File: src/rtl/req_arbiter_4.sv
// req_arbiter_4: four-requester arbiter for one shared resource.
// Fixed (3 > 2 > 1 > 0) or round-robin priority is chosen at each idle
// arbitration. The owner keeps the grant until it drops its request or
// until it has held the grant for MAX_HOLD cycles. A preempted owner is
// masked for the following arbitration unless it is the only requester.
module req_arbiter_4 #(
    parameter int unsigned MAX_HOLD = 16
) (
    input  logic       clk,
    input  logic       rst,
    input  logic [3:0] req,
    input  logic       mode,
    output logic [3:0] gnt,
    output logic [1:0] gnt_id,
    output logic       gnt_valid,
    output logic       timeout
);

    typedef enum logic {
        IDLE = 1'b0,
        BUSY = 1'b1
    } state_t;

    localparam logic [7:0] MAX_HOLD_C = 8'(MAX_HOLD);

    state_t     state_q;
    logic [3:0] gnt_q;
    logic [1:0] gnt_id_q;
    logic       timeout_q;
    logic [1:0] last_q;
    logic [3:0] mask_q;
    logic [7:0] hold_q;

    logic [3:0] eff_req_d;
    logic [1:0] base_d;
    logic [1:0] win_d;
    logic       win_found_d;
    logic [1:0] idx_d;

    // Winner selection: apply the penalty mask unless the masked requester
    // is alone, then scan downward cyclically from the start index. Fixed
    // priority is the round-robin scan with a start index of 3.
    always_comb begin
        eff_req_d   = req;
        win_d       = 2'd0;
        win_found_d = 1'b0;
        idx_d       = 2'd0;
        if ((req & ~mask_q) != 4'b0000) begin
            eff_req_d = req & ~mask_q;
        end
        base_d = mode ? (last_q - 2'd1) : 2'd3;
        for (int unsigned k = 0; k < 4; k++) begin
            idx_d = base_d - k[1:0];
            if (!win_found_d && eff_req_d[idx_d]) begin
                win_d       = idx_d;
                win_found_d = 1'b1;
            end
        end
    end

    // Grant state machine with registered outputs.
    always_ff @(posedge clk or posedge rst) begin
        if (rst) begin
            state_q   <= IDLE;
            gnt_q     <= '0;
            gnt_id_q  <= '0;
            timeout_q <= 1'b0;
            last_q    <= '0;
            mask_q    <= '0;
            hold_q    <= '0;
        end else begin
            timeout_q <= 1'b0;
            case (state_q)
                IDLE: begin
                    // The mask only ever covers one arbitration, granted or not.
                    mask_q <= '0;
                    if (req != 4'b0000) begin
                        gnt_q    <= 4'b0001 << win_d;
                        gnt_id_q <= win_d;
                        last_q   <= win_d;
                        hold_q   <= 8'd1;
                        state_q  <= BUSY;
                    end
                end
                BUSY: begin
                    if (!req[gnt_id_q]) begin
                        gnt_q    <= '0;
                        gnt_id_q <= '0;
                        state_q  <= IDLE;
                    end else if (hold_q == MAX_HOLD_C) begin
                        gnt_q     <= '0;
                        gnt_id_q  <= '0;
                        timeout_q <= 1'b1;
                        mask_q    <= gnt_q;
                        state_q   <= IDLE;
                    end else begin
                        hold_q <= hold_q + 8'd1;
                    end
                end
                default: begin
                    state_q <= IDLE;
                    gnt_q   <= '0;
                end
            endcase
        end
    end

    assign gnt       = gnt_q;
    assign gnt_id    = gnt_id_q;
    assign gnt_valid = |gnt_q;
    assign timeout   = timeout_q;

endmodule

File: config.mk
export PLATFORM = asap7
export DESIGN_NAME = req_arbiter_4
export DESIGN_NICKNAME = d
export VERILOG_FILES = /design/src/rtl/req_arbiter_4.sv
export SDC_FILE = /design/constraint.sdc
export NUM_CORES = 1
export LEC_CHECK = 0
export ABC_CLOCK_PERIOD_IN_PS = 630
export BUFFER_PORTS_ARGS = -buffer_cell BUFx2_ASAP7_75t_R
export CELL_PAD_IN_SITES_DETAIL_PLACEMENT = 0
export CELL_PAD_IN_SITES_GLOBAL_PLACEMENT = 1
export CORE_AREA = 0.8 0.8 8.5 8.7
export CORNER = BC
export CTS_CLUSTER_DIAMETER = 30
export DETAILED_ROUTE_END_ITERATION = 8
export DIE_AREA = 0 0 9.3 9.5
export PLACE_DENSITY_LB_ADDON = 0.2
export SLEW_MARGIN = 10
export SYNTH_ARGS = -nofsm -noshare
export SYNTH_HDL_FRONTEND = slang
export SYNTH_SLANG_ARGS = --single-unit
File: constraint.sdc
# times in ps, capacitances in fF
create_clock -name clk -period 630 [get_ports clk]
set_input_delay 157.5 -clock clk [delete_from_list [all_inputs] [get_ports clk]]
set_output_delay 157.5 -clock clk [all_outputs]
set_load 5 [all_outputs]
-- Yosys cells after proc, flatten, opt, wreduce, memory -nomap -nowiden
Index checks and enable logic that the tools add are counted.
- output and inout bits: 8
- register bits after elaboration: 22
- word-level logic and storage cells: 81
- bits of input ports: 7
- bitwise logic cells: 3
- eq/ne operators: 6
- magnitude comparators: 5
- reductions and logical operators: 13
- shift operators: 1
- multiplexer cells: 41
- add/subtract/negate cells: 5
- operator list (operator ; number):
    2-to-1 mux 4 bit ; 6
    2-to-1 mux 8 bit ; 3
    2-to-1 mux 2 bit ; 8
    one-hot mux 4 bit (2 select lines) ; 2
    one-hot mux 8 bit (2 select lines) ; 1
    less-than comparator 2 x 3 -> 1 bit (second input constant) ; 5
    2-to-1 mux 1 bit ; 14
    binary-select mux 1 bit (select 2 bit) ; 5
    adder 8 x 1 -> 8 bit (second input constant) ; 1
    equality test 8 x 5 -> 1 bit (second input constant) ; 1
    nonzero test 4 bit ; 2
    AND reduction 2 bit ; 3
    AND 4 bit ; 1
    != test 2 x 1 -> 1 bit (second input constant) ; 2
    != test 2 bit (second input constant) ; 2
    NOT 4 bit ; 1
    one-hot mux 2 bit (2 select lines) ; 1
    OR reduction 4 bit ; 1
    left shift 1 x 2 -> 4 bit (first input constant) ; 1
    subtractor 2 x 1 -> 2 bit (second input constant) ; 2
    subtractor 2 bit (second input constant) ; 2
    logical AND 1 bit ; 3
    logical NOT 1 bit ; 3
    != test 3 x 2 -> 1 bit (second input constant) ; 1
    other kinds (3) ; 3

-- Depth between registers and ports, before layout
Gate-level depths: netlist of the first run.
- depth in word-level cells: 19
- gate-level depth with buffers: 10
- mapped depth without buffers: 8

-- Worst setup path after synthesis of the first run
No wires, ideal clock.
- path kind: input port to flip-flop
- from: input req[2]
- to: register hold_q[5]
- setup slack: 279.2 ps
- data required time: 615.3 ps
- setup time: 14.7 ps
- buffers on the path: 2
- cell stages on the path: 9
- arrival time: 336.1 ps
- path through: BUFx2 NAND2x1 OA211x2 OR4x2 BUFx6f OR2x2 OR3x1 XOR2x2 AND2x2
- longest elaborated chain between the ends: 4
- elaborated cells on any way between the ends: 6
- classes of those cells: eq/ne (2); mux (2); reduce/logical (2)
- ends and longest elaborated chain (element ; RTL line ; text):
    from (decl) ; 11 ; input logic [3:0] req,
    binary-select mux 1 bit (select 2 bit) ; 86 ; if (!req[gnt_id_q]) begin
    2-to-1 mux 1 bit (implied by the code) ; 86 ;
    != test 2 x 1 -> 1 bit (no line) ; - ;
    AND reduction 3 bit (no line) (*) ; - ;
    to (signal assigned) ; 97 ; hold_q <= hold_q + 8'd1;
    to (decl) ; 32 ; logic [7:0] hold_q;
Mark *: on every way between the ends. The rest lies on a longest branch, timed or not. The select of a mux whose other input is x is not followed.
A chain may end at the register's enable or synchronous reset.

-- Final worst setup path of the first run
- from: input req[0]
- to: register hold_q[5]
Same word-level chain as after synthesis.

==> impl_results.html, run 1 <==
<table>
<tr><th>Metric</th><th>Value</th></tr>
<tr><th colspan="2">Route</th></tr>
<tr><td>Ratio of routed vias to standard cells</td><td>6.48</td></tr>
<tr><td>Antenna-violating nets left</td><td>0</td></tr>
<tr><td>Detailed Route Iter0 Violations</td><td>46</td></tr>
<tr><td>DRC</td><td>0</td></tr>
<tr><td>Via count</td><td>1698</td></tr>
<tr><td>Total wirelength of the detailed-routed design</td><td>446 um</td></tr>
<tr><td>1st-pass router iterations</td><td>3</td></tr>
<tr><td>Final routed wire length divided by cell count</td><td>1.70 um</td></tr>
<tr><th colspan="2">GRT</th></tr>
<tr><td>Gr ovfl total</td><td>0</td></tr>
<tr><td>Via count of the first global-routing pass</td><td>1592</td></tr>
<tr><td>Global-route usage over all layers</td><td>6.44%</td></tr>
<tr><td>Largest net degree at the start of global routing</td><td>23</td></tr>
<tr><td>Wire length of the first global-routing pass</td><td>735 um</td></tr>
<tr><th colspan="2">Place</th></tr>
<tr><td>Port bufs</td><td>14</td></tr>
<tr><td>Worst-case setup slack after placement</td><td>272 ps</td></tr>
<tr><td>Detail Placement HPWL</td><td>357 um</td></tr>
<tr><td>Placer congestion estimate</td><td>0.574</td></tr>
<tr><th colspan="2">Floorplanning</th></tr>
<tr><td>Area enclosed by the die boundary</td><td>88.4 sq um</td></tr>
<tr><td>Number of placement rows</td><td>29</td></tr>
<tr><td>Die Span X</td><td>9.30 um</td></tr>
<tr><td>Core Region</td><td>60.0 sq um</td></tr>
<tr><td>Starting Density</td><td>38.4%</td></tr>
<tr><td>Count of pins on the block boundary</td><td>15</td></tr>
<tr><td>Vertical die dimension</td><td>9.50 um</td></tr>
<tr><th colspan="2">STA</th></tr>
<tr><td>Max_slew headroom</td><td>58.2%</td></tr>
<tr><td>Tightest Pin Transition</td><td>134 ps</td></tr>
<tr><td>Unrepaired setup endpoints after global routing</td><td>false</td></tr>
<tr><td>Ratio of final minimum period to clock period</td><td>51.0%</td></tr>
<tr><td>Time the worst path needs with I/O delays and setup</td><td>321 ps</td></tr>
<tr><td>Maximum clock skew at final layout</td><td>4.01 ps</td></tr>
<tr><td>Maximum clock frequency</td><td>3110 MHz</td></tr>
<tr><td>Slack of the critical path</td><td>309 ps</td></tr>
<tr><td>Setup violations, final</td><td>0</td></tr>
<tr><td>Smallest hold slack</td><td>41.4 ps</td></tr>
<tr><td>Number of max-slew violations in the final report</td><td>0</td></tr>
<tr><td>Total negative setup slack</td><td>0 ps</td></tr>
<tr><td>Final hold violation count</td><td>0</td></tr>
<tr><th colspan="2">Clocking</th></tr>
<tr><td>Skew-Pair Late Insertion Delay</td><td>36 ps</td></tr>
<tr><td>Number of sinks on the clock net</td><td>22</td></tr>
<tr><td>TritonCTS buffer count</td><td>3</td></tr>
<tr><td>Clock-pin transition on the worst setup and hold timing paths</td><td>29 ps</td></tr>
<tr><td>CTS tree</td><td>built</td></tr>
<tr><td>Number of buffers on the longest clock path</td><td>2</td></tr>
<tr><td>CTS-repair resized insts</td><td>0</td></tr>
<tr><td>Cell chosen for the clock root</td><td>BUFx2</td></tr>
<tr><td>Post-CTS Hold Fix Bufs</td><td>0</td></tr>
<tr><td>H-tree level count</td><td>1</td></tr>
<tr><td>Post-CTS setup buffer count</td><td>0</td></tr>
<tr><th colspan="2">Worst setup path</th></tr>
<tr><td>CP Capture Type</td><td>flop</td></tr>
<tr><td>Crit Reg-Reg Startpoint</td><td>hold_q[0]$_DFFE_PP0P_</td></tr>
<tr><td>Depth of the worst register-to-register path</td><td>7</td></tr>
<tr><td>Req. time, crit path</td><td>654 ps</td></tr>
<tr><td>Flop2flop setup slack</td><td>377 ps</td></tr>
<tr><td>Data arrival at the endpoint of the critical path</td><td>345 ps</td></tr>
<tr><td>Kind of critical path</td><td>input port to flop</td></tr>
<tr><td>Kind of start point of the critical path</td><td>input port</td></tr>
<tr><td>Largest fanout on the critical path</td><td>9</td></tr>
<tr><td>Reg2reg end</td><td>hold_q[5]$_DFFE_PP0P_</td></tr>
<tr><th colspan="2">Logic synthesis</th></tr>
<tr><td>Number of warnings issued by yosys</td><td>1</td></tr>
<tr><td>Simple-gate share of the synthesized area</td><td>25.4%</td></tr>
<tr><td>Library cell with the largest summed area after synthesis</td><td>DFFASRHQNx1</td></tr>
<tr><td>Gate count after technology mapping</td><td>177</td></tr>
<tr><td>Dominant combinational cell family by area after synthesis</td><td>compound AO/OA/AOI/OAI gates</td></tr>
<tr><td>Primary flip-flop cell chosen by synthesis mapping</td><td>DFFASRHQNx1</td></tr>
<tr><td>Number of distinct library cell variants in the gate-level netlist after synthesis</td><td>32</td></tr>
<tr><td>Share of the yosys chip area belonging to registers</td><td>36.2%</td></tr>
<tr><td>Ranking of synthesized cells by area</td><td>DFFASRHQNx1, NAND2x1, INVx1</td></tr>
<tr><td>Adder-cell share of the synthesized area</td><td>0%</td></tr>
<tr><td>Fraction of registers with async set or reset after synthesis</td><td>100%</td></tr>
<tr><td>Post-synthesis sequential element count</td><td>22</td></tr>
<tr><td>Fraction of synthesized cell area in xor and xnor cells</td><td>1.39%</td></tr>
<tr><td>Area fraction in compound gates after synthesis</td><td>27.7%</td></tr>
<tr><td>Synth Cell Area</td><td>23.0 sq um</td></tr>
<tr><td>Average size of a mapped cell</td><td>0.130 sq um</td></tr>
<tr><td>Share of Yosys cell area claimed by the top area cell type</td><td>36.2%</td></tr>
<tr><th colspan="2">Layout</th></tr>
<tr><td>Area added between synthesis and finish</td><td>12.5%</td></tr>
<tr><td>N_diodes</td><td>0</td></tr>
<tr><td>Number of fill cells in the layout</td><td>328</td></tr>
<tr><td>Share of post-route cells with drive strength above 1</td><td>25.0%</td></tr>
<tr><td>Highest-count cells in the layout ignoring fill and taps</td><td>INVx1, DFFASRHQNx1, TIEHIx1, NAND2x1, BUFx2</td></tr>
<tr><td>Finished Core Util</td><td>43.2%</td></tr>
<tr><td>Layout net count</td><td>212</td></tr>
<tr><th colspan="2">Worst hold path</th></tr>
<tr><td>Hold crit path type</td><td>flop to flop</td></tr>
<tr><td>Hold Path Depth</td><td>1</td></tr>
<tr><td>Endpoint with the worst hold slack</td><td>gnt[0]$_DFFE_PP0P_</td></tr>
<tr><td>Startpoint of the tightest hold check path</td><td>gnt[0]$_DFFE_PP0P_</td></tr>
<tr><th colspan="2">Power</th></tr>
<tr><td>Largest voltage drop on the vdd net</td><td>1.59 mV</td></tr>
<tr><td>Leakage power total</td><td>12.0 nW</td></tr>
<tr><td>Design Power</td><td>0.262 mW</td></tr>
<tr><td>Power density over cell area</td><td>10100 nW/um^2</td></tr>
<tr><th colspan="2">Status</th></tr>
<tr><td>Status</td><td>complete, no violations</td></tr>
<tr><th colspan="2">Job</th></tr>
<tr><td>Max-cap viol count</td><td>0</td></tr>
</table>
-- power by group --
| group | switching (mW) | total (mW) | internal [mW] | leakage [nW] |
|---|---|---|---|---|
| clock | 0.0169 | 0.0244 | 0.00744 | 0.179 |
| combinational | 0.0902 | 0.154 | 0.0638 | 9.51 |
| sequential | 0.0222 | 0.0836 | 0.0614 | 2.36 |
| total | 0.129 | 0.262 | 0.133 | 12.0 |
-- worst max-delay path: stages --
cell	delay [ps]
BUFx2	18
NAND2x1	7
OA211x2	28
OR4x2	45
OR2x2	23
OR3x1	24
XOR2x2	25
AND2x2	14
-- per-stage QoR --
| step | instances | area, sq um |
|---|---|---|
| 2_1_floorplan | 198 | 24.0 |
| 3_3_place_gp | 258 | 25.6 |
| 3_5_place_dp | 258 | 25.6 |
| 4_1_cts | 262 | 25.9 |
| 5_1_grt | 262 | 25.9 |
| 6_report | 262 | 25.9 |
-- flip-flops by register name, summed over array words and instances, names as in the netlist --
name / flops
gnt: 4
gnt_id: 2
hold_q: 8
last_q: 2
mask_q: 4
state_q: 1
timeout: 1
-- synthesized netlist by cell type, types with 2 or more instances --
cell and count:
NAND2x1 18, OA211x2 7, AOI22x1 6, AND3x1 9, AND2x2 4, XOR2x2 2, DFFASRHQNx1 22, AND4x1 5
OR4x1 3, OR4x2 2, OR3x1 7, AO21x1 9, NOR2x1 9, OA21x2 9, OAI21x1 8, INVx1 22
OR2x2 5, BUFx6f 2, BUFx2 9, OA33x2 2, OAI22x1 6
-- cells by family after synthesis --
group	count (synthesis)
simple gates	64
compound gates	53
buf+inv	35
flops	22
xor+xnor	2
other cells	1
-- metal layers --
| metal | wire length (um) | global-route usage (%) |
|---|---|---|
| M5 | 6 | 1.02 |
| M2 | 176 | 14.4 |
| M4 | 30 | 1.66 |
| M7 | 0 | 0 |
| M6 | 0 | 0 |
| M3 | 232 | 13.9 |
-- final cells by class --
| class | instances | area [sq um] | share of cell area [%] |
|---|---|---|---|
| well taps | 58 | 1.69 | 6.52 |
| clock buffers | 3 | 0.219 | 0.844 |
| inverters | 23 | 1.05 | 4.05 |
| tie cells | 22 | 0.962 | 3.71 |
| clock inverters | 1 | 0.0729 | 0.281 |
| flip-flops and latches | 22 | 8.34 | 32.2 |
| multi-input cells | 119 | 12.6 | 48.5 |
| repair buffers | 14 | 1.02 | 3.94 |
-- worst max path at each step --
stage                 from                     to  cells after the start
floorplan           req[2]  hold_q[5]$_DFFE_PP0P_                      9
global placement    req[0]  hold_q[5]$_DFFE_PP0P_                      8
detailed placement  req[0]  hold_q[5]$_DFFE_PP0P_                      8
CTS                 req[0]  hold_q[5]$_DFFE_PP0P_                      8
global route        req[0]  hold_q[5]$_DFFE_PP0P_                      8
finish              req[0]  hold_q[5]$_DFFE_PP0P_                      8
Note: power is estimated with default switching activity, not from simulation.
==> run 2, diff against run 1 <==
--- a/config.mk
+++ b/config.mk
@@ -5,15 +5,16 @@
 export SDC_FILE = /design/constraint.sdc
 export NUM_CORES = 1
 export LEC_CHECK = 0
-export ABC_CLOCK_PERIOD_IN_PS = 630
+export ABC_AREA = 1
+export ABC_CLOCK_PERIOD_IN_PS = 330
 export BUFFER_PORTS_ARGS = -buffer_cell BUFx2_ASAP7_75t_R
 export CELL_PAD_IN_SITES_DETAIL_PLACEMENT = 0
 export CELL_PAD_IN_SITES_GLOBAL_PLACEMENT = 1
-export CORE_AREA = 0.8 0.8 8.5 8.7
+export CORE_AREA = 0.8 0.8 9 9.2
 export CORNER = BC
 export CTS_CLUSTER_DIAMETER = 30
 export DETAILED_ROUTE_END_ITERATION = 8
-export DIE_AREA = 0 0 9.3 9.5
+export DIE_AREA = 0 0 9.8 10
 export PLACE_DENSITY_LB_ADDON = 0.2
 export SLEW_MARGIN = 10
 export SYNTH_ARGS = -nofsm -noshare
==> constraint.sdc (replaced) <==
# times in ps, capacitances in fF
create_clock -name clk -period 330 [get_ports clk]
set_input_delay 82.5 -clock clk [delete_from_list [all_inputs] [get_ports clk]]
set_output_delay 82.5 -clock clk [all_outputs]
set_load 5 [all_outputs]
==> impl_results.html, run 2 <==
<table>
<tr><th>Metric</th><th>Value</th></tr>
<tr><th colspan="2">Power</th></tr>
<tr><td>Proportion of power drawn by the clock network</td><td>10.0% (+0.7 points)</td></tr>
<tr><td>Largest voltage drop on the vdd net</td><td>3.83 mV (+140%)</td></tr>
<tr><td>Internal Pwr Total</td><td>0.269 mW (+100%)</td></tr>
<tr><td>Leakage power total</td><td>13.9 nW (+15%)</td></tr>
<tr><td>Combinational fraction of design power</td><td>64.9% (+6.1 points)</td></tr>
<tr><td>Power density over cell area</td><td>19900 nW/um^2 (+97%)</td></tr>
<tr><td>Switching power summed over all nets</td><td>0.309 mW (+140%)</td></tr>
<tr><td>Net Sw Frac</td><td>53.4% (+4.0 points)</td></tr>
<tr><td>Seq pwr share</td><td>25.0% (-6.9 points)</td></tr>
<tr><th colspan="2">Layout</th></tr>
<tr><td>Register with the most flip-flops</td><td>hold_q</td></tr>
<tr><td>Layout net count</td><td>233 (+9.9%)</td></tr>
<tr><td>Area added between synthesis and finish</td><td>13.3%</td></tr>
<tr><td>N_diodes</td><td>0 (unchanged)</td></tr>
<tr><td>Summed area of non-filler cells in the final layout</td><td>29.0 sq um (+12%)</td></tr>
<tr><td>Most common cell after layout, fill and taps aside</td><td>INVx1</td></tr>
<tr><td>Max reg flops</td><td>8 (unchanged)</td></tr>
<tr><td>Highest-count cells in the layout ignoring fill and taps</td><td>INVx1, OAI21x1, DFFASRHQNx1, TIEHIx1, AOI21x1</td></tr>
<tr><td>Share of post-route cells with drive strength above 1</td><td>22.7% (-2.3 points)</td></tr>
<tr><td>Finished Core Util</td><td>42.5% (-0.66 points)</td></tr>
<tr><th colspan="2">STA</th></tr>
<tr><td>Time the worst path needs with I/O delays and setup</td><td>240 ps</td></tr>
<tr><td>Number of max-slew violations in the final report</td><td>0 (unchanged)</td></tr>
<tr><td>Maximum clock skew at final layout</td><td>3.60 ps (-0.405 ps)</td></tr>
<tr><td>Maximum clock frequency</td><td>4170 MHz</td></tr>
<tr><td>Tightest Pin Transition</td><td>135 ps (+1.12 ps)</td></tr>
<tr><td>Max_slew headroom</td><td>57.9% (-0.35 points)</td></tr>
<tr><td>Final hold violation count</td><td>0 (unchanged)</td></tr>
<tr><td>Slack of the critical path</td><td>90.2 ps (-219 ps)</td></tr>
<tr><td>Ratio of final minimum period to clock period</td><td>72.7%</td></tr>
<tr><td>Setup violations, final</td><td>0 (unchanged)</td></tr>
<tr><td>Smallest hold slack</td><td>38.1 ps (-3.25 ps)</td></tr>
<tr><td>Total negative setup slack</td><td>0 ps (unchanged)</td></tr>
<tr><td>Unrepaired setup endpoints after global routing</td><td>false</td></tr>
<tr><th colspan="2">Worst setup path</th></tr>
<tr><td>Flop2flop setup slack</td><td>90 ps (-287 ps)</td></tr>
<tr><td>CP Launch Point</td><td>last_q[0]$_DFFE_PP0P_</td></tr>
<tr><td>Kind of critical path</td><td>flop to flop</td></tr>
<tr><td>Timing endpoint of the critical path</td><td>gnt[1]$_DFFE_PP0P_</td></tr>
<tr><td>Depth of the worst register-to-register path</td><td>10 (+3)</td></tr>
<tr><td>Data arrival at the endpoint of the critical path</td><td>263 ps (-82 ps)</td></tr>
<tr><td>Kind of start point of the critical path</td><td>flop</td></tr>
<tr><td>Crit Reg-Reg Startpoint</td><td>last_q[0]$_DFFE_PP0P_</td></tr>
<tr><td>Req. time, crit path</td><td>353 ps (-301 ps)</td></tr>
<tr><td>CP Capture Type</td><td>flop</td></tr>
<tr><td>Largest fanout on the critical path</td><td>10 (+1)</td></tr>
<tr><td>Reg2reg end</td><td>gnt[1]$_DFFE_PP0P_</td></tr>
<tr><th colspan="2">Logic synthesis</th></tr>
<tr><td>Ranking of synthesized cells by area</td><td>DFFASRHQNx1, OAI21x1, AOI21x1</td></tr>
<tr><td>Number of warnings issued by yosys</td><td>1 (unchanged)</td></tr>
<tr><td>Fraction of registers with async set or reset after synthesis</td><td>100% (unchanged)</td></tr>
<tr><td>Share of the yosys chip area belonging to registers</td><td>32.6% (-3.6 points)</td></tr>
<tr><td>Library cell with the largest summed area after synthesis</td><td>DFFASRHQNx1</td></tr>
<tr><td>Simple-gate share of the synthesized area</td><td>27.7% (+2.3 points)</td></tr>
<tr><td>Area fraction in compound gates after synthesis</td><td>29.6% (+1.8 points)</td></tr>
<tr><td>Most numerous cell types in the synthesized netlist</td><td>INVx1, OAI21x1, DFFASRHQNx1, AOI21x1, NAND2x1</td></tr>
<tr><td>Share of Yosys cell area claimed by the top area cell type</td><td>32.6% (-3.6 points)</td></tr>
<tr><td>Post-synthesis sequential element count</td><td>22 (unchanged)</td></tr>
<tr><td>Gate count after technology mapping</td><td>191 (+7.9%)</td></tr>
<tr><td>Synth Cell Area</td><td>25.6 sq um (+11%)</td></tr>
<tr><td>Fraction of synthesized cell area in xor and xnor cells</td><td>0% (-1.4 points)</td></tr>
<tr><td>Average size of a mapped cell</td><td>0.134 sq um (+3.0%)</td></tr>
<tr><td>Adder-cell share of the synthesized area</td><td>0% (unchanged)</td></tr>
<tr><td>Number of distinct library cell variants in the gate-level netlist after synthesis</td><td>30 (-6.3%)</td></tr>
<tr><td>Dominant combinational cell family by area after synthesis</td><td>compound AO/OA/AOI/OAI gates</td></tr>
<tr><td>Primary flip-flop cell chosen by synthesis mapping</td><td>DFFASRHQNx1</td></tr>
<tr><td>Most repeated cell in the gate-level netlist after synthesis</td><td>INVx1</td></tr>
<tr><th colspan="2">Floorplanning</th></tr>
<tr><td>Die Span X</td><td>9.80 um (+5.4%)</td></tr>
<tr><td>Vertical die dimension</td><td>10 um (+5.3%)</td></tr>
<tr><td>Count of pins on the block boundary</td><td>15 (unchanged)</td></tr>
<tr><td>Core Region</td><td>68.2 sq um (+14%)</td></tr>
<tr><td>Area enclosed by the die boundary</td><td>98.0 sq um (+11%)</td></tr>
<tr><td>Starting Density</td><td>37.5% (-0.86 points)</td></tr>
<tr><td>Number of placement rows</td><td>31 (+6.9%)</td></tr>
<tr><th colspan="2">Job</th></tr>
<tr><td>Max-cap viol count</td><td>0 (unchanged)</td></tr>
<tr><th colspan="2">Clocking</th></tr>
<tr><td>TritonCTS buffer count</td><td>3 (unchanged)</td></tr>
<tr><td>CTS-repair resized insts</td><td>0 (unchanged)</td></tr>
<tr><td>CTS tree</td><td>built</td></tr>
<tr><td>Cell chosen for the clock root</td><td>BUFx2</td></tr>
<tr><td>Number of buffers on the longest clock path</td><td>2 (unchanged)</td></tr>
<tr><td>Skew-Pair Late Insertion Delay</td><td>36 ps (about the same)</td></tr>
<tr><td>Post-CTS Hold Fix Bufs</td><td>0 (unchanged)</td></tr>
<tr><td>Clock-pin transition on the worst setup and hold timing paths</td><td>28 ps (-2 ps)</td></tr>
<tr><td>Post-CTS setup buffer count</td><td>0 (unchanged)</td></tr>
<tr><td>Number of sinks on the clock net</td><td>22 (unchanged)</td></tr>
<tr><td>H-tree level count</td><td>1 (unchanged)</td></tr>
<tr><th colspan="2">GRT</th></tr>
<tr><td>M4 track utilization from global routing</td><td>1.60% (-0.052 points)</td></tr>
<tr><td>Most used routing layer</td><td>M2</td></tr>
<tr><td>Wire length of the first global-routing pass</td><td>730 um (-0.68%)</td></tr>
<tr><td>Via count of the first global-routing pass</td><td>1570 (-1.4%)</td></tr>
<tr><td>Global-route usage over all layers</td><td>5.78% (-0.65 points)</td></tr>
<tr><td>Largest net degree at the start of global routing</td><td>23 (unchanged)</td></tr>
<tr><td>GRT M2 Usage</td><td>13.3% (-1.1 points)</td></tr>
<tr><td>GR M3 Demand/Resource</td><td>12.3% (-1.6 points)</td></tr>
<tr><td>Gr ovfl total</td><td>0 (unchanged)</td></tr>
<tr><th colspan="2">Route</th></tr>
<tr><td>Ratio of routed vias to standard cells</td><td>5.94 (-8.3%)</td></tr>
<tr><td>Total wirelength of the detailed-routed design</td><td>450 um (+0.90%)</td></tr>
<tr><td>Detailed Route Iter0 Violations</td><td>14 (-70%)</td></tr>
<tr><td>Antenna-violating nets left</td><td>0 (unchanged)</td></tr>
<tr><td>DRC</td><td>0 (unchanged)</td></tr>
<tr><td>Wire length the detailed router placed on M2</td><td>196 um (+11%)</td></tr>
<tr><td>Via count</td><td>1705 (+0.41%)</td></tr>
<tr><td>1st-pass router iterations</td><td>3 (unchanged)</td></tr>
<tr><td>Routed wl M3</td><td>229 um (-1.3%)</td></tr>
<tr><td>Final routed wire length divided by cell count</td><td>1.57 um (-7.9%)</td></tr>
<tr><td>Routed wire length on M4</td><td>20 um (-33%)</td></tr>
<tr><th colspan="2">Worst hold path</th></tr>
<tr><td>Hold crit path type</td><td>flop to flop</td></tr>
<tr><th colspan="2">Place</th></tr>
<tr><td>Worst-case setup slack after placement</td><td>55.5 ps (-216 ps)</td></tr>
<tr><td>Placer congestion estimate</td><td>0.568 (-1.2%)</td></tr>
<tr><td>Placed Instance Area</td><td>28.6 sq um (+12%)</td></tr>
<tr><td>Detail Placement HPWL</td><td>367 um (+2.8%)</td></tr>
<tr><td>Port bufs</td><td>14 (unchanged)</td></tr>
<tr><th colspan="2">Status</th></tr>
<tr><td>Status</td><td>complete, no violations</td></tr>
</table>
## run 2: through the flow
step / total power [mW] / std cells
6_report: 0.578 / 287
5_1_grt: 0.602 / 287
4_1_cts: 0.583 / 287
3_5_place_dp: 0.525 / 283
3_3_place_gp: 0.527 / 283
2_1_floorplan: 0.484 / 212
## run 2: power groups by stage
stage	clock (mW)	combinational, mW	sequential [mW]
finish	0.0580	0.375	0.145
global route	0.0618	0.393	0.147
CTS	0.0593	0.379	0.145
detailed placement	0	0.377	0.148
global placement	0	0.379	0.148
floorplan	0	0.346	0.137
## run 2: worst min path at each step
stage                           from               endpoint  slack [ps]  cells past startpoint
6_report       last_q[1]$_DFFE_PP0P_  last_q[1]$_DFFE_PP0P_          38                      1
5_1_grt        last_q[1]$_DFFE_PP0P_  last_q[1]$_DFFE_PP0P_          39                      1
4_1_cts        last_q[1]$_DFFE_PP0P_  last_q[1]$_DFFE_PP0P_          38                      1
3_5_place_dp   last_q[1]$_DFFE_PP0P_  last_q[1]$_DFFE_PP0P_          38                      1
3_3_place_gp   last_q[1]$_DFFE_PP0P_  last_q[1]$_DFFE_PP0P_          39                      1
2_1_floorplan  last_q[1]$_DFFE_PP0P_  last_q[1]$_DFFE_PP0P_          37                      1
## run 2: area by class of cell
cell class	instances	area, sq um
Inverter	36	1.82
Fill cell	394	39.2
Clock buffer	4	0.394
Tie cell	22	0.962
Multi-Input combinational cell	127	14.7
Timing Repair Buffer	14	1.02
Sequential cell	22	8.34
Tap cell	62	1.81
## run 2: logic make-up (layout without fill, tap and decap cells)
kind of cell	count (synthesis)	in the layout
buf+inv	41	54
other cells	1	22
simple gates	61	61
compound gates	66	66
flops	22	22
## run 2: worst max-delay path, stage by stage, from the launching register on
cell and delay [ps]:
DFFASRHQNx1 56, INVx4 9, NAND2x2 29, INVx8 13
AOI21x1 20, OAI21x1 19, NAND2x2 16, NAND2x1 10
NAND3x1 20, NAND3x2 16, OAI21x1 11
## run 2: metal layers
metal  up-vias  part of all wire [%]
M1         673                     -
M2         978                    44
M3          48                    51
M4           6                   4.4
M5           0                  0.67
M6           0                     0
M7           -                     0
==> run 3, diff against run 2 <==
--- a/config.mk
+++ b/config.mk
@@ -5,16 +5,16 @@
 export SDC_FILE = /design/constraint.sdc
 export NUM_CORES = 1
 export LEC_CHECK = 0
-export ABC_AREA = 1
-export ABC_CLOCK_PERIOD_IN_PS = 330
+export ABC_AREA = 0
+export ABC_CLOCK_PERIOD_IN_PS = 215
 export BUFFER_PORTS_ARGS = -buffer_cell BUFx2_ASAP7_75t_R
 export CELL_PAD_IN_SITES_DETAIL_PLACEMENT = 0
 export CELL_PAD_IN_SITES_GLOBAL_PLACEMENT = 1
-export CORE_AREA = 0.8 0.8 9 9.2
+export CORE_AREA = 0.8 0.8 8.5 8.7
 export CORNER = BC
 export CTS_CLUSTER_DIAMETER = 30
 export DETAILED_ROUTE_END_ITERATION = 8
-export DIE_AREA = 0 0 9.8 10
+export DIE_AREA = 0 0 9.3 9.5
 export PLACE_DENSITY_LB_ADDON = 0.2
 export SLEW_MARGIN = 10
 export SYNTH_ARGS = -nofsm -noshare
==> constraint.sdc (replaced) <==
# times in ps, capacitances in fF
create_clock -name clk -period 215 [get_ports clk]
set_input_delay 53.75 -clock clk [delete_from_list [all_inputs] [get_ports clk]]
set_output_delay 53.75 -clock clk [all_outputs]
set_load 5 [all_outputs]
==> impl_results.html, run 3 (same netlist as run 1, synthesis figures left out) <==
<table>
<tr><th>Metric</th><th>Value</th></tr>
<tr><th colspan="2">Status</th></tr>
<tr><td>Status</td><td>finished with violations</td></tr>
<tr><td>Violated checks</td><td>setup timing</td></tr>
<tr><th colspan="2">Clocking</th></tr>
<tr><td>Number of buffers on the longest clock path</td><td>2 (unchanged)</td></tr>
<tr><td>TritonCTS buffer count</td><td>3 (unchanged)</td></tr>
<tr><td>CTS tree</td><td>built</td></tr>
<tr><td>Post-CTS Hold Fix Bufs</td><td>0 (unchanged)</td></tr>
<tr><td>Cell chosen for the clock root</td><td>BUFx2</td></tr>
<tr><td>H-tree level count</td><td>1 (unchanged)</td></tr>
<tr><td>Number of sinks on the clock net</td><td>22 (unchanged)</td></tr>
<tr><td>Skew-Pair Late Insertion Delay</td><td>36 ps (about the same)</td></tr>
<tr><td>Clock-pin transition on the worst setup and hold timing paths</td><td>29 ps (+2 ps)</td></tr>
<tr><th colspan="2">Worst setup path</th></tr>
<tr><td>CP top delay family</td><td>simple AND/OR/NAND/NOR gates</td></tr>
<tr><td>Worst path max stage delay</td><td>47 ps (-9 ps)</td></tr>
<tr><td>Kind of start point of the critical path</td><td>flop</td></tr>
<tr><td>Buf+Inv Stages, Crit Path</td><td>1 (-1)</td></tr>
<tr><td>CP Capture Type</td><td>flop</td></tr>
<tr><td>Req. time, crit path</td><td>242 ps (-111 ps)</td></tr>
<tr><td>Data arrival at the endpoint of the critical path</td><td>255 ps (-8 ps)</td></tr>
<tr><td>Kind of critical path</td><td>flop to flop</td></tr>
<tr><td>Slowest stage cell on the critical path</td><td>DFFASRHQNx1</td></tr>
<tr><td>Largest fanout on the critical path</td><td>6 (-4)</td></tr>
<tr><td>Cell breakdown of the critical path</td><td>BUFx6f &gt; NAND2x1 &gt; OA211x2 &gt; OR4x2 &gt; OR2x2 &gt; OR3x1 &gt; XOR2x2 &gt; AND2x2</td></tr>
<tr><th colspan="2">GRT</th></tr>
<tr><td>Largest net degree at the start of global routing</td><td>23 (unchanged)</td></tr>
<tr><td>Wire length of the first global-routing pass</td><td>803 um (+10%)</td></tr>
<tr><td>Via count of the first global-routing pass</td><td>1739 (+11%)</td></tr>
<tr><td>Gr ovfl total</td><td>0 (unchanged)</td></tr>
<tr><td>Global-route usage over all layers</td><td>7.02% (+1.2 points)</td></tr>
<tr><th colspan="2">STA</th></tr>
<tr><td>Maximum clock frequency</td><td>4390 MHz (+5.3%)</td></tr>
<tr><td>Setup violations, final</td><td>7 (+7)</td></tr>
<tr><td>Smallest hold slack</td><td>41.9 ps (+3.79 ps)</td></tr>
<tr><td>Final hold violation count</td><td>0 (unchanged)</td></tr>
<tr><td>Maximum clock skew at final layout</td><td>3.68 ps (+0.0742 ps)</td></tr>
<tr><td>Slack of the critical path</td><td>-12.7 ps (-103 ps)</td></tr>
<tr><td>Tightest Pin Transition</td><td>134 ps (-1.28 ps)</td></tr>
<tr><td>Number of max-slew violations in the final report</td><td>0 (unchanged)</td></tr>
<tr><td>Time the worst path needs with I/O delays and setup</td><td>228 ps (-12.1 ps)</td></tr>
<tr><td>Ratio of final minimum period to clock period</td><td>106% (+33 points)</td></tr>
<tr><td>Max_slew headroom</td><td>58.3% (+0.40 points)</td></tr>
<tr><td>Unrepaired setup endpoints after global routing</td><td>true</td></tr>
<tr><th colspan="2">Power</th></tr>
<tr><td>Leakage power total</td><td>16.8 nW (+21%)</td></tr>
<tr><td>Largest voltage drop on the vdd net</td><td>7.53 mV (+97%)</td></tr>
<tr><td>Power density over cell area</td><td>30000 nW/um^2 (+51%)</td></tr>
<tr><td>Design Power</td><td>0.904 mW (+57%)</td></tr>
<tr><th colspan="2">Place</th></tr>
<tr><td>Port bufs</td><td>14 (unchanged)</td></tr>
<tr><td>Detail Placement HPWL</td><td>397 um (+8.1%)</td></tr>
<tr><td>Worst-case setup slack after placement</td><td>-23.9 ps (-79.4 ps)</td></tr>
<tr><td>Placer congestion estimate</td><td>0.594 (+4.6%)</td></tr>
<tr><th colspan="2">Route</th></tr>
<tr><td>Total wirelength of the detailed-routed design</td><td>476 um (+5.8%)</td></tr>
<tr><td>Final routed wire length divided by cell count</td><td>1.56 um (-0.46%)</td></tr>
<tr><td>Antenna-violating nets left</td><td>0 (unchanged)</td></tr>
<tr><td>Ratio of routed vias to standard cells</td><td>6.19 (+4.3%)</td></tr>
<tr><td>Highest metal used</td><td>M5</td></tr>
<tr><td>Routed wire length on M4</td><td>45 um (+130%)</td></tr>
<tr><td>Via count</td><td>1889 (+11%)</td></tr>
<tr><td>1st-pass router iterations</td><td>2 (-1)</td></tr>
<tr><td>Wire length the detailed router placed on M2</td><td>193 um (-1.5%)</td></tr>
<tr><td>Routed wl M3</td><td>231 um (+0.87%)</td></tr>
<tr><td>Detailed Route Iter0 Violations</td><td>48 (+34)</td></tr>
<tr><td>DRC</td><td>0 (unchanged)</td></tr>
<tr><th colspan="2">Floorplanning</th></tr>
<tr><td>Starting Density</td><td>38.4% (+0.86 points)</td></tr>
<tr><td>Core Region</td><td>60.0 sq um (-12%)</td></tr>
<tr><td>Die Span X</td><td>9.30 um (-5.1%)</td></tr>
<tr><td>Number of placement rows</td><td>29 (-6.5%)</td></tr>
<tr><td>Count of pins on the block boundary</td><td>15 (unchanged)</td></tr>
<tr><td>Vertical die dimension</td><td>9.50 um (-5.0%)</td></tr>
<tr><td>Area enclosed by the die boundary</td><td>88.4 sq um (-9.8%)</td></tr>
<tr><th colspan="2">Layout</th></tr>
<tr><td>Finished Core Util</td><td>50.2% (+7.7 points)</td></tr>
<tr><td>Register with the most flip-flops</td><td>hold_q</td></tr>
<tr><td>N_diodes</td><td>0 (unchanged)</td></tr>
<tr><td>Area added between synthesis and finish</td><td>31.0%</td></tr>
<tr><td>Share of post-route cells with drive strength above 1</td><td>40.5% (+18 points)</td></tr>
<tr><td>Number of fill cells in the layout</td><td>322 (-18%)</td></tr>
<tr><td>Layout net count</td><td>255 (+9.4%)</td></tr>
<tr><td>Max reg flops</td><td>8 (unchanged)</td></tr>
<tr><td>Highest-count cells in the layout ignoring fill and taps</td><td>BUFx3, DFFASRHQNx1, TIEHIx1, INVx1</td></tr>
<tr><td>Most common cell after layout, fill and taps aside</td><td>BUFx3</td></tr>
<tr><th colspan="2">Job</th></tr>
<tr><td>Max-cap viol count</td><td>0 (unchanged)</td></tr>
<tr><th colspan="2">Worst hold path</th></tr>
<tr><td>Hold crit path type</td><td>flop to flop</td></tr>
</table>
[run 3: where the power goes]
part / internal, mW / switching (mW) / total [mW]
Combinational: 0.295 / 0.323 / 0.619
Clock: 0.0218 / 0.0498 / 0.0715
Sequential: 0.180 / 0.0345 / 0.214
Total: 0.497 / 0.408 / 0.904
[run 3: repair_timing]
item                       CTS  global route
pin swaps                   12             7
setup endpoints to repair    7            13
resized for setup            0             1
setup buffers                3             1
[run 3: layout make-up]
type	count	area (sq um)	share of cell area [%]
Tie cell	22	0.962	3.19
Clock inverter	1	0.0729	0.242
Timing Repair Buffer	57	5.13	17.0
Clock buffer	3	0.219	0.725
Sequential cell	22	8.34	27.6
Inverter	23	1.09	3.62
Tap cell	58	1.69	5.61
Multi-Input combinational cell	119	12.7	42.0
[run 3: through the flow]
| stage | cell area [sq um] | std cells | setup TNS (ps) |
|---|---|---|---|
| after floorplan | 24.6 | 198 | -37.3 |
| after global placement | 29.5 | 297 | -222 |
| after detailed placement | 29.5 | 297 | -229 |
| after CTS | 30.0 | 304 | -28.6 |
| after global routing | 30.2 | 305 | -73.6 |
| final | 30.2 | 305 | -32.2 |
[run 3: metal layers]
metal	vias to the layer above	track usage [%]
M6	0	0
M4	8	1.93
M2	1039	16.3
M3	105	14.4
M7	-	0
M5	0	1.22
M1	737	-
[run 3: worst paths after layout]
kind                                       startpoint                    end  slack (ps)  cells past startpoint
min in group asynchronous                         rst      timeout$_DFF_PP0_          46                      2
max in group asynchronous                         rst  last_q[0]$_DFFE_PP0P_         146                      2
worst max-delay path            gnt_id[0]$_DFFE_PP0P_  hold_q[5]$_DFFE_PP0P_         -13                      8
worst max register to register  gnt_id[0]$_DFFE_PP0P_  hold_q[5]$_DFFE_PP0P_         -13                      8
worst min-delay path               gnt[3]$_DFFE_PP0P_     gnt[3]$_DFFE_PP0P_          42                      1
worst min register to register     gnt[3]$_DFFE_PP0P_     gnt[3]$_DFFE_PP0P_          42                      1
